[src/rtl/reg_read_stage.sv]
// Register-read stage: resolves source operands against a per-register pending-write
// scoreboard, bypasses same-cycle commits, and holds one instruction in an output register.
module reg_read_stage #(
    parameter int XLEN  = 32,
    parameter int IID_W = 8,
    parameter int SB_W  = 2
) (
    input  logic                  clk,
    input  logic                  rst_n,
    input  logic                  in_valid,
    output logic                  in_ready,
    input  logic [XLEN-1:0]       in_pc,
    input  logic [31:0]           in_inst,
    input  logic [IID_W-1:0]      in_inst_id,
    input  logic [4:0]            in_rs1_addr,
    input  logic [4:0]            in_rs2_addr,
    input  logic                  in_rs1_use,
    input  logic                  in_rs2_use,
    input  logic                  in_rf_wen,
    input  logic [4:0]            in_rd_addr,
    input  logic [31:0][XLEN-1:0] regfile,
    input  logic                  wb_valid,
    input  logic                  wb_rf_wen,
    input  logic [4:0]            wb_reg_addr,
    input  logic [XLEN-1:0]       wb_wdata,
    input  logic                  flush,
    output logic                  out_valid,
    input  logic                  out_ready,
    output logic [XLEN-1:0]       out_pc,
    output logic [31:0]           out_inst,
    output logic [IID_W-1:0]      out_inst_id,
    output logic                  out_rf_wen,
    output logic [4:0]            out_rd_addr,
    output logic [XLEN-1:0]       out_rs1_data,
    output logic [XLEN-1:0]       out_rs2_data,
    output logic [31:0]           stall_cycles,
    output logic                  sb_underflow
);

    localparam logic [SB_W-1:0] CNT_ONE = SB_W'(1);
    localparam logic [SB_W-1:0] CNT_MAX = '1;

    logic [31:0][SB_W-1:0] cnt_view;
    logic [31:0]           uf_hit;
    logic                  wb_commit;
    logic                  waw_block;
    logic                  fire;
    logic [1:0][4:0]       src_addr;
    logic [1:0]            src_use;
    logic [1:0]            src_block;
    logic [1:0][XLEN-1:0]  src_data;

    assign wb_commit = wb_valid & wb_rf_wen;
    assign src_addr  = {in_rs2_addr, in_rs1_addr};
    assign src_use   = {in_rs2_use, in_rs1_use};

    // Index 0 is rs1, index 1 is rs2. A single pending writer may be satisfied
    // by a commit of the same register in this very cycle.
    genvar gi;
    generate
        for (gi = 0; gi < 2; gi++) begin : g_src
            logic [SB_W-1:0] cnt_s;
            logic            live;
            logic            hit;

            assign cnt_s = cnt_view[src_addr[gi]];
            assign live  = src_use[gi] & (src_addr[gi] != 5'd0);
            assign hit   = wb_commit & (wb_reg_addr == src_addr[gi]);
            assign src_block[gi] = live & ((cnt_s > CNT_ONE) | ((cnt_s == CNT_ONE) & !hit));
            assign src_data[gi]  = !live ? '0 :
                                   ((cnt_s == CNT_ONE) & hit) ? wb_wdata :
                                   regfile[src_addr[gi]];
        end
    endgenerate

    assign waw_block = in_rf_wen & (in_rd_addr != 5'd0) & (cnt_view[in_rd_addr] == CNT_MAX);
    assign in_ready  = !flush & !(|src_block) & !waw_block & (!out_valid | out_ready);
    assign fire      = in_valid & in_ready;

    // x0 never has writers in flight; every other register owns a pending counter.
    generate
        for (gi = 0; gi < 32; gi++) begin : g_cnt
            if (gi == 0) begin : g_zero
                assign cnt_view[gi] = '0;
                assign uf_hit[gi]   = 1'b0;
            end else begin : g_reg
                logic [SB_W-1:0] cnt_reg;
                logic            inc;
                logic            dec;

                assign inc = fire & in_rf_wen & (in_rd_addr == 5'(gi));
                assign dec = wb_commit & (wb_reg_addr == 5'(gi));
                assign uf_hit[gi]   = dec & !inc & (cnt_reg == '0);
                assign cnt_view[gi] = cnt_reg;

                always_ff @(posedge clk or negedge rst_n) begin
                    if (!rst_n) begin
                        cnt_reg <= '0;
                    end else if (flush) begin
                        cnt_reg <= '0;
                    end else if (inc & !dec) begin
                        cnt_reg <= cnt_reg + CNT_ONE;
                    end else if (dec & !inc & (cnt_reg != '0)) begin
                        cnt_reg <= cnt_reg - CNT_ONE;
                    end
                end
            end
        end
    endgenerate

    always_ff @(posedge clk or negedge rst_n) begin
        if (!rst_n) begin
            out_valid    <= 1'b0;
            out_pc       <= '0;
            out_inst     <= '0;
            out_inst_id  <= '0;
            out_rf_wen   <= 1'b0;
            out_rd_addr  <= '0;
            out_rs1_data <= '0;
            out_rs2_data <= '0;
        end else if (flush) begin
            out_valid <= 1'b0;
        end else if (fire) begin
            out_valid    <= 1'b1;
            out_pc       <= in_pc;
            out_inst     <= in_inst;
            out_inst_id  <= in_inst_id;
            out_rf_wen   <= in_rf_wen;
            out_rd_addr  <= in_rd_addr;
            out_rs1_data <= src_data[0];
            out_rs2_data <= src_data[1];
        end else if (out_ready) begin
            out_valid <= 1'b0;
        end
    end

    always_ff @(posedge clk or negedge rst_n) begin
        if (!rst_n) begin
            stall_cycles <= '0;
            sb_underflow <= 1'b0;
        end else begin
            if (in_valid & !in_ready & !flush & (stall_cycles != '1)) begin
                stall_cycles <= stall_cycles + 32'd1;
            end
            if (!flush & (|uf_hit)) begin
                sb_underflow <= 1'b1;
            end
        end
    end

endmodule

[config.mk]
export PLATFORM = asap7
export DESIGN_NAME = reg_read_stage
export DESIGN_NICKNAME = d
export VERILOG_FILES = /design/src/rtl/reg_read_stage.sv
export SDC_FILE = /design/constraint.sdc
export NUM_CORES = 1
export LEC_CHECK = 0
export BUFFER_PORTS_ARGS = -buffer_cell BUFx4_ASAP7_75t_R
export CORE_ASPECT_RATIO = 0.7
export CORE_MARGIN = 1
export CORE_UTILIZATION = 31
export CORNER = BC
export CTS_CLUSTER_SIZE = 12
export DETAILED_ROUTE_END_ITERATION = 12
export MAX_ROUTING_LAYER = M5
export PLACE_DENSITY = 0.54
export SLEW_MARGIN = 20
export SYNTH_ARGS = -nofsm -noshare
export SYNTH_HDL_FRONTEND = slang
export SYNTH_SLANG_ARGS = --single-unit
[constraint.sdc]
# times in ps, capacitances in fF
create_clock -name clk -period 480 [get_ports clk]
set_input_delay 48 -clock clk [delete_from_list [all_inputs] [get_ports clk]]
set_output_delay 48 -clock clk [all_outputs]
set_load 1 [all_outputs]
==> results.rst, run 1 <==
.. list-table::
   :header-rows: 1

   * - Metric
     - Value
   * - Result of the run
     - completed
   * - Peak ir drop on the vdd network
     - 3540 µV
   * - Simple logic cell fraction of the synthesized area
     - 0.310
   * - RSZ-0062 raised after global routing
     - false
   * - First-pass GRT wire length
     - 43800 µm
   * - Number of DRC violations after detailed routing
     - 0
   * - Top-Level Pins
     - 1335
   * - Max-capacitance violation count
     - 0
   * - Synth async-reset ratio
     - 1.00
   * - Setup Buffers After CTS
     - 0
   * - Kind of end point of the critical path
     - register
   * - Multi-input gate area in the final layout
     - 410 µm²
   * - Clock slew seen by the registers of the worst setup and hold paths
     - 11 ps
   * - Depth of the CTS H-tree
     - 1
   * - Effective utilization at floorplan
     - 0.313
   * - Combined flip-flop and latch cell area
     - 90.2 µm²
   * - Areal power density over the cells
     - 5710 mW/mm²
   * - Post-DP HPWL
     - 27200 µm
   * - Total number of yosys warnings
     - 1
   * - Worst setup slack after placement
     - 30.8 ps
   * - Synthesized-area fraction occupied by ao, oa, aoi and oai cells
     - 0.393
   * - Buffer cell driving the clock tree root
     - BUFx16f
   * - Max FFs per register
     - 62
   * - Area growth, synth to finish
     - 25.5%
   * - Total Wirelength
     - 34100 µm
   * - Number of DRC violations after detailed-routing iteration 0
     - 1905
   * - Hold bufs inserted after CTS
     - 4
   * - Distinct cell type count of the synthesized netlist
     - 44
   * - Synth Cell Area
     - 573 µm²
   * - Class of the tightest hold or removal check
     - in -> reg
   * - Nature of the critical path startpoint
     - input pin
   * - Crit path DAT
     - 507 ps
   * - Logic depth of the worst register-to-register path
     - 9
   * - Top library cells by usage in the layout, fill and taps aside
     - BUFx4, OA211x2, NAND2x1
   * - Post-synthesis instance total
     - 5652
   * - Seq/Total Area, Yosys
     - 0.157
   * - Drt pass-1 iters
     - 6
   * - Time the worst path needs with I/O delays and setup
     - 460 ps
   * - Dominant combinational cell family by area after synthesis
     - compound AO/OA/AOI/OAI gates
   * - Via count of the first global-routing pass
     - 52900
   * - Count of input and output buffers
     - 1334
   * - Number of cell rows
     - 132
   * - Adder-cell share of the synthesized area
     - 0
   * - Syn avg cell area
     - 0.101 µm²
   * - Antenna-violating nets left
     - 0
   * - TritonCTS clock tree
     - built
   * - Clk sink count
     - 238
   * - Average wire length per cell after detail routing
     - 4.71 µm
   * - Fin util
     - 0.393
   * - Final-report setup violation count
     - 0
   * - Insertion delay of the later-clocked pin in the worst-skew pair
     - 70 ps
   * - Worst r2r dst
     - out_pc[22]$_DFFE_PN0P_
   * - R2R Path Start
     - g_cnt[31].g_reg.cnt_reg[0]$_DFFE_PN0P_
   * - Worst slew margin relative to its limit
     - 0.151
   * - Hold Path Cell Cnt
     - 3
   * - Overall die area
     - 0.00203 mm²
   * - RD Place Congestion
     - 0.771
   * - Fin. Hold Viols
     - 0
   * - Post-CTS resize count
     - 0
   * - Number of CTS-inserted buffers
     - 23
   * - Max Transition Viols Final
     - 0
   * - Worst setup slack after layout
     - 20.0 ps
   * - Most common library cell in the layout ignoring fill and taps
     - BUFx4
   * - Fraction of final layout cells with drive strength greater than 1
     - 0.467
   * - Required time of the worst setup path
     - 527 ps
   * - Horizontal extent of the die
     - 53.4 µm
   * - FF-to-FF setup slack
     - 35 ps
   * - Overall via count from detail_route
     - 67000
   * - Largest fanout of any net on the critical path
     - 90
   * - Pwr Total
     - 4.11 mW
   * - Remaining global-route overflow
     - 0
   * - Leakage component of the power
     - 465 nW
   * - Final sum of negative setup slack
     - 0 ps
   * - Clock Path Buffers
     - 3
   * - # fillers
     - 10100
   * - Worst clock skew
     - 11.7 ps
   * - Total number of nets in the final design
     - 8008
   * - Total instance count after detailed placement
     - 7206
   * - Global Route Usage Sum
     - 0.247
   * - Critical Setup Path Class
     - in -> reg
   * - Antenna diodes
     - 0
   * - Tightest Pin Transition
     - 272 ps
   * - Die outline height
     - 38.0 µm
   * - Xor/xnor cell area share of the yosys netlist
     - 0.0115
   * - Upper clock frequency limit
     - 2170 MHz
   * - Fraction of the cycle the final worst path needs
     - 0.958
   * - Core ar.
     - 0.00183 mm²
   * - Largest net degree at the start of global routing
     - 147
   * - Vias per inst
     - 9.25
   * - Commonest register cell after synthesis
     - DFFASRHQNx1
   * - Layout Cells excl Fill
     - 7248
   * - Hold Startpoint
     - in_inst[25]
   * - Number of flip-flops and latches in the synthesized netlist
     - 238
   * - Worst Hold Endpoint
     - out_inst[25]$_DFFE_PN0P_
worst max-delay path: stages:
cell	delay, ps
BUFx8	18
INVx3	32
BUFx6f	26
BUFx16f	35
OA211x2	69
OR3x1	29
AO21x1	20
OA211x2	27
NAND2x1	9
OA211x2	19
AO22x1	15
cell usage after synthesis, types with 19 or more instances:
master         n  area share
AND3x1        82       0.013
DFFASRHQNx1  238        0.16
NOR2x1       101       0.015
AND4x1        43      0.0077
AO221x1       49       0.012
INVx1        770       0.059
OR2x2         72       0.011
AO32x1        21      0.0043
AND2x2       403       0.061
XNOR2x2       32      0.0090
AOI21x1       44      0.0090
OA211x2      932        0.19
AOI211x1      19      0.0058
BUFx2        515       0.065
OAI21x1       51       0.010
NAND2x1      893        0.14
OR3x1        323       0.049
AO21x1       659        0.10
OR4x1         48      0.0085
OA21x2       202       0.036
area by class of cell:
type	count	area share
clock buffer	24	0.0137
clock inverter	1	0.000203
inverter	770	0.0470
multi-input combinational	4108	0.569
sequential	238	0.125
tap	398	0.0161
tie	238	0.0145
timing repair buffer	1471	0.214
routing by layer:
| layer | global-route usage | wire length (µm) |
|---|---|---|
| M6 | - | 0 |
| M4 | 0.116 | 6280 |
| M7 | - | 0 |
| M5 | 0.0751 | 2580 |
| M2 | 0.416 | 11300 |
| M3 | 0.333 | 13900 |
power by group:
| group | internal (mW) | switching (mW) |
|---|---|---|
| combinational | 1.26 | 1.08 |
| sequential | 0.769 | 0.0525 |
| clock | 0.625 | 0.325 |
how the worst max path moves through the flow:
stage / start / endpoint / slack [ps] / depth (start not counted)
global placement: in_rs2_addr[0] / stall_cycles[30]$_DFFE_PN0P_ / 36 / 12
floorplan: in_rs2_addr[1] / g_cnt[5].g_reg.cnt_reg[0]$_DFFE_PN0P_ / 116 / 16
detailed placement: in_rs2_addr[0] / stall_cycles[30]$_DFFE_PN0P_ / 31 / 12
finish: in_rs2_addr[0] / out_rs2_data[31]$_DFFE_PN0P_ / 20 / 11
global route: g_cnt[31].g_reg.cnt_reg[0]$_DFFE_PN0P_ / out_pc[15]$_DFFE_PN0P_ / 38 / 9
CTS: g_cnt[31].g_reg.cnt_reg[0]$_DFFE_PN0P_ / stall_cycles[30]$_DFFE_PN0P_ / 61 / 11
logic make-up (layout without fill, tap and decap cells):
logic type / count (synthesis) / after routing
compound gates: 2067 / 2067
simple gates: 2000 / 2000
other cells: 1 / 238
xor+xnor: 41 / 41
buf+inv: 1305 / 2266
flops: 238 / 238
per-stage QoR:
| step | hold WS, ps | instance area [µm²] |
|---|---|---|
| after floorplan | 31.1 | 584 |
| after global placement | 38.7 | 705 |
| after detailed placement | 38.7 | 705 |
| after CTS | 0.609 | 715 |
| after global routing | 4.21 | 720 |
| final | 9.28 | 720 |
(Power assumes the default switching activity.)
==> inputs of run 2 (changes only) <==
--- a/config.mk
+++ b/config.mk
@@ -6,14 +6,14 @@
 export NUM_CORES = 1
 export LEC_CHECK = 0
 export BUFFER_PORTS_ARGS = -buffer_cell BUFx4_ASAP7_75t_R
-export CORE_ASPECT_RATIO = 0.7
-export CORE_MARGIN = 1
-export CORE_UTILIZATION = 31
+export CAP_MARGIN = 25
+export CORE_AREA = 1 1 44.6 44.8
 export CORNER = BC
 export CTS_CLUSTER_SIZE = 12
 export DETAILED_ROUTE_END_ITERATION = 12
+export DIE_AREA = 0 0 45.6 45.8
 export MAX_ROUTING_LAYER = M5
-export PLACE_DENSITY = 0.54
+export PLACE_DENSITY = 0.53
 export SLEW_MARGIN = 20
 export SYNTH_ARGS = -nofsm -noshare
 export SYNTH_HDL_FRONTEND = slang
==> results.rst, run 2 (synthesized netlist as in run 1, its figures left out) <==
.. list-table::
   :header-rows: 1

   * - Metric
     - Value
   * - Horizontal extent of the die
     - 45.6 µm (-15%)
   * - Depth of the CTS H-tree
     - 1 (unchanged)
   * - Tightest hold margin
     - 7.02 ps (-2.25 ps)
   * - First-pass GRT wire length
     - 43100 µm (-1.6%)
   * - Fin. Hold Viols
     - 0 (unchanged)
   * - Total number of nets in the final design
     - 8001 (-0.087%)
   * - Worst setup slack after placement
     - 22.6 ps (-8.22 ps)
   * - Number of buffers and inverters on the critical path
     - 4 (unchanged)
   * - Area growth, synth to finish
     - 25.4% (about the same)
   * - Overall via count from detail_route
     - 64400 (-3.9%)
   * - Worst r2r dst
     - out_rs1_data[4]$_DFFE_PN0P_
   * - Slowest cell delay on critical path
     - 53 ps (-16 ps)
   * - R2R Path Start
     - g_cnt[28].g_reg.cnt_reg[0]$_DFFE_PN0P_
   * - Critical Setup Path Class
     - in -> reg
   * - Max-capacitance violation count
     - 0 (unchanged)
   * - Hold Startpoint
     - flush
   * - Die outline height
     - 45.8 µm (+21%)
   * - Top-Level Pins
     - 1335 (unchanged)
   * - Max FFs per register
     - 62 (unchanged)
   * - Leakage component of the power
     - 464 nW (about the same)
   * - Effective utilization at floorplan
     - 0.303 (-0.0102)
   * - Standard cell area after detailed placement
     - 706 µm² (about the same)
   * - Peak ir drop on the vdd network
     - 6840 µV (+93%)
   * - Via count of the first global-routing pass
     - 53000 (+0.18%)
   * - Most common library cell in the layout ignoring fill and taps
     - BUFx4
   * - Time the worst path needs with I/O delays and setup
     - 461 ps (+1.08 ps)
   * - M2 layer wirelength in the final routing
     - 11100 µm (-1.6%)
   * - Average wire length per cell after detail routing
     - 4.57 µm (-2.8%)
   * - Required time of the worst setup path
     - 538 ps (+11 ps)
   * - Drt pass-1 iters
     - 6 (unchanged)
   * - Slowest stage cell on the critical path
     - INVx3
   * - Areal power density over the cells
     - 5670 mW/mm² (-0.67%)
   * - FF-to-FF setup slack
     - 33 ps (-2 ps)
   * - RSZ-0062 raised after global routing
     - false
   * - Final sum of negative setup slack
     - 0 ps (unchanged)
   * - Core ar.
     - 0.00189 mm² (+3.4%)
   * - Worst slew margin relative to its limit
     - 0.000937 (-0.150)
   * - Buffer cell driving the clock tree root
     - BUFx16f
   * - Crit path DAT
     - 519 ps (+12 ps)
   * - Vias per inst
     - 8.89 (-3.9%)
   * - Global Route Usage Sum
     - 0.234 (-0.0125)
   * - Kind of end point of the critical path
     - register
   * - Final-report setup violation count
     - 0 (unchanged)
   * - Overall die area
     - 0.00209 mm² (+3.0%)
   * - Antenna-violating nets left
     - 0 (unchanged)
   * - Max Transition Viols Final
     - 0 (unchanged)
   * - Tightest Pin Transition
     - 320 ps (+48.1 ps)
   * - Class of the tightest hold or removal check
     - in -> reg
   * - Worst-path cell chain
     - BUFx10, BUFx16f, INVx3, OA211x2, AOI21x1, AND3x1, AO221x1, AO221x2, OR2x4, BUFx3, AND2x2, AO21x1
   * - Amount of wire on M3 after detailed routing
     - 14700 µm (+5.4%)
   * - RD Place Congestion
     - 0.734 (-4.7%)
   * - Antenna diodes
     - 0 (unchanged)
   * - Number of DRC violations after detailed-routing iteration 0
     - 1727 (-9.3%)
   * - Remaining global-route overflow
     - 0 (unchanged)
   * - Number of cell rows
     - 161 (+22%)
   * - Post-route cell area
     - 719 µm² (about the same)
   * - Largest fanout of any net on the critical path
     - 77 (-14%)
   * - Worst clock skew
     - 8.33 ps (-3.33 ps)
   * - Number of DRC violations after detailed routing
     - 0 (unchanged)
   * - Count of input and output buffers
     - 1334 (unchanged)
   * - Post-DP HPWL
     - 26300 µm (-3.3%)
   * - Clock slew seen by the registers of the worst setup and hold paths
     - 16 ps (+6 ps)
   * - TritonCTS clock tree
     - built
   * - Total Wirelength
     - 33100 µm (-2.9%)
   * - Crit path max-delay family
     - buffers and inverters
   * - Clock Path Buffers
     - 3 (unchanged)
   * - Worst setup slack after layout
     - 18.9 ps (-1.08 ps)
   * - Insertion delay of the later-clocked pin in the worst-skew pair
     - 67 ps (-3 ps)
   * - Fraction of final layout cells with drive strength greater than 1
     - 0.467 (-0.000545)
   * - Hold Path Cell Cnt
     - 2 (-1)
   * - Largest net degree at the start of global routing
     - 121 (-18%)
   * - Worst Hold Endpoint
     - g_cnt[7].g_reg.cnt_reg[0]$_DFFE_PN0P_
   * - Logic depth of the worst register-to-register path
     - 11 (+2)
   * - Number of CTS-inserted buffers
     - 23 (unchanged)
   * - Top library cells by usage in the layout, fill and taps aside
     - BUFx4, OA211x2, NAND2x1
   * - Result of the run
     - completed
   * - Setup Buffers After CTS
     - 0 (unchanged)
   * - Clk sink count
     - 238 (unchanged)
   * - Upper clock frequency limit
     - 2170 MHz (-0.23%)
   * - M4 Wirelength
     - 4500 µm (-28%)
   * - Fin util
     - 0.380 (-0.0130)
   * - Nature of the critical path startpoint
     - input pin
   * - Fraction of the cycle the final worst path needs
     - 0.961 (+0.00224)
run 2: how the worst max path moves through the flow:
stage          cells past startpoint                                   start                               endpoint
2_1_floorplan                     16                          in_rs2_addr[1]  g_cnt[5].g_reg.cnt_reg[0]$_DFFE_PN0P_
3_3_place_gp                      12                           in_rd_addr[1]               sb_underflow$_DFFE_PN0P_
3_5_place_dp                      12                           in_rd_addr[0]           stall_cycles[30]$_DFFE_PN0P_
4_1_cts                           11  g_cnt[28].g_reg.cnt_reg[0]$_DFFE_PN0P_           stall_cycles[30]$_DFFE_PN0P_
5_1_grt                           11  g_cnt[28].g_reg.cnt_reg[0]$_DFFE_PN0P_           stall_cycles[30]$_DFFE_PN0P_
6_report                          12                          in_rs1_addr[0]            out_rs2_data[0]$_DFFE_PN0P_
run 2: area by class of cell:
class | instances | area (µm²)
multi-input combinational | 4108 | 410
timing repair buffer | 1464 | 153
tie | 238 | 10.4
clock inverter | 1 | 0.146
sequential | 238 | 90.2
fill | 10300 | 1170
clock buffer | 24 | 9.89
tap | 403 | 11.8
inverter | 770 | 33.8
run 2: layer usage:
metal / track usage / part of all wire
M7: - / 0
M6: - / 0
M5: 0.0878 / 0.085
M4: 0.0784 / 0.14
M3: 0.343 / 0.44
M2: 0.377 / 0.34
run 2: worst register-to-register path, stage by stage, from the launching register on:
cell and delay (ps):
DFFASRHQNx1 68, INVx1 24, OA211x2 24, OA33x2 20
AND5x1 29, AO22x1 22, AO221x1 53, NOR2x2 70
BUFx6f 36, BUFx6f 29, OA211x2 38, AO32x1 23
run 2: power breakdown:
part / switching, mW / internal (mW) / total [mW]
clock network: 0.313 / 0.624 / 0.937
logic: 1.06 / 1.26 / 2.32
registers: 0.0496 / 0.769 / 0.818
run 2: stage by stage:
step / instances / power, mW
4_1_cts: 7235 / 4.05
2_1_floorplan: 5889 / 2.15
3_3_place_gp: 7206 / 3.11
5_1_grt: 7246 / 4.19
6_report: 7246 / 4.08
3_5_place_dp: 7208 / 3.11
run 2: timing repair:
item	CTS	global route
endpoints found under the setup margin	0	0
hold endpoints to repair	16	0
gates resized for setup	0	0
hold buffers	2	0
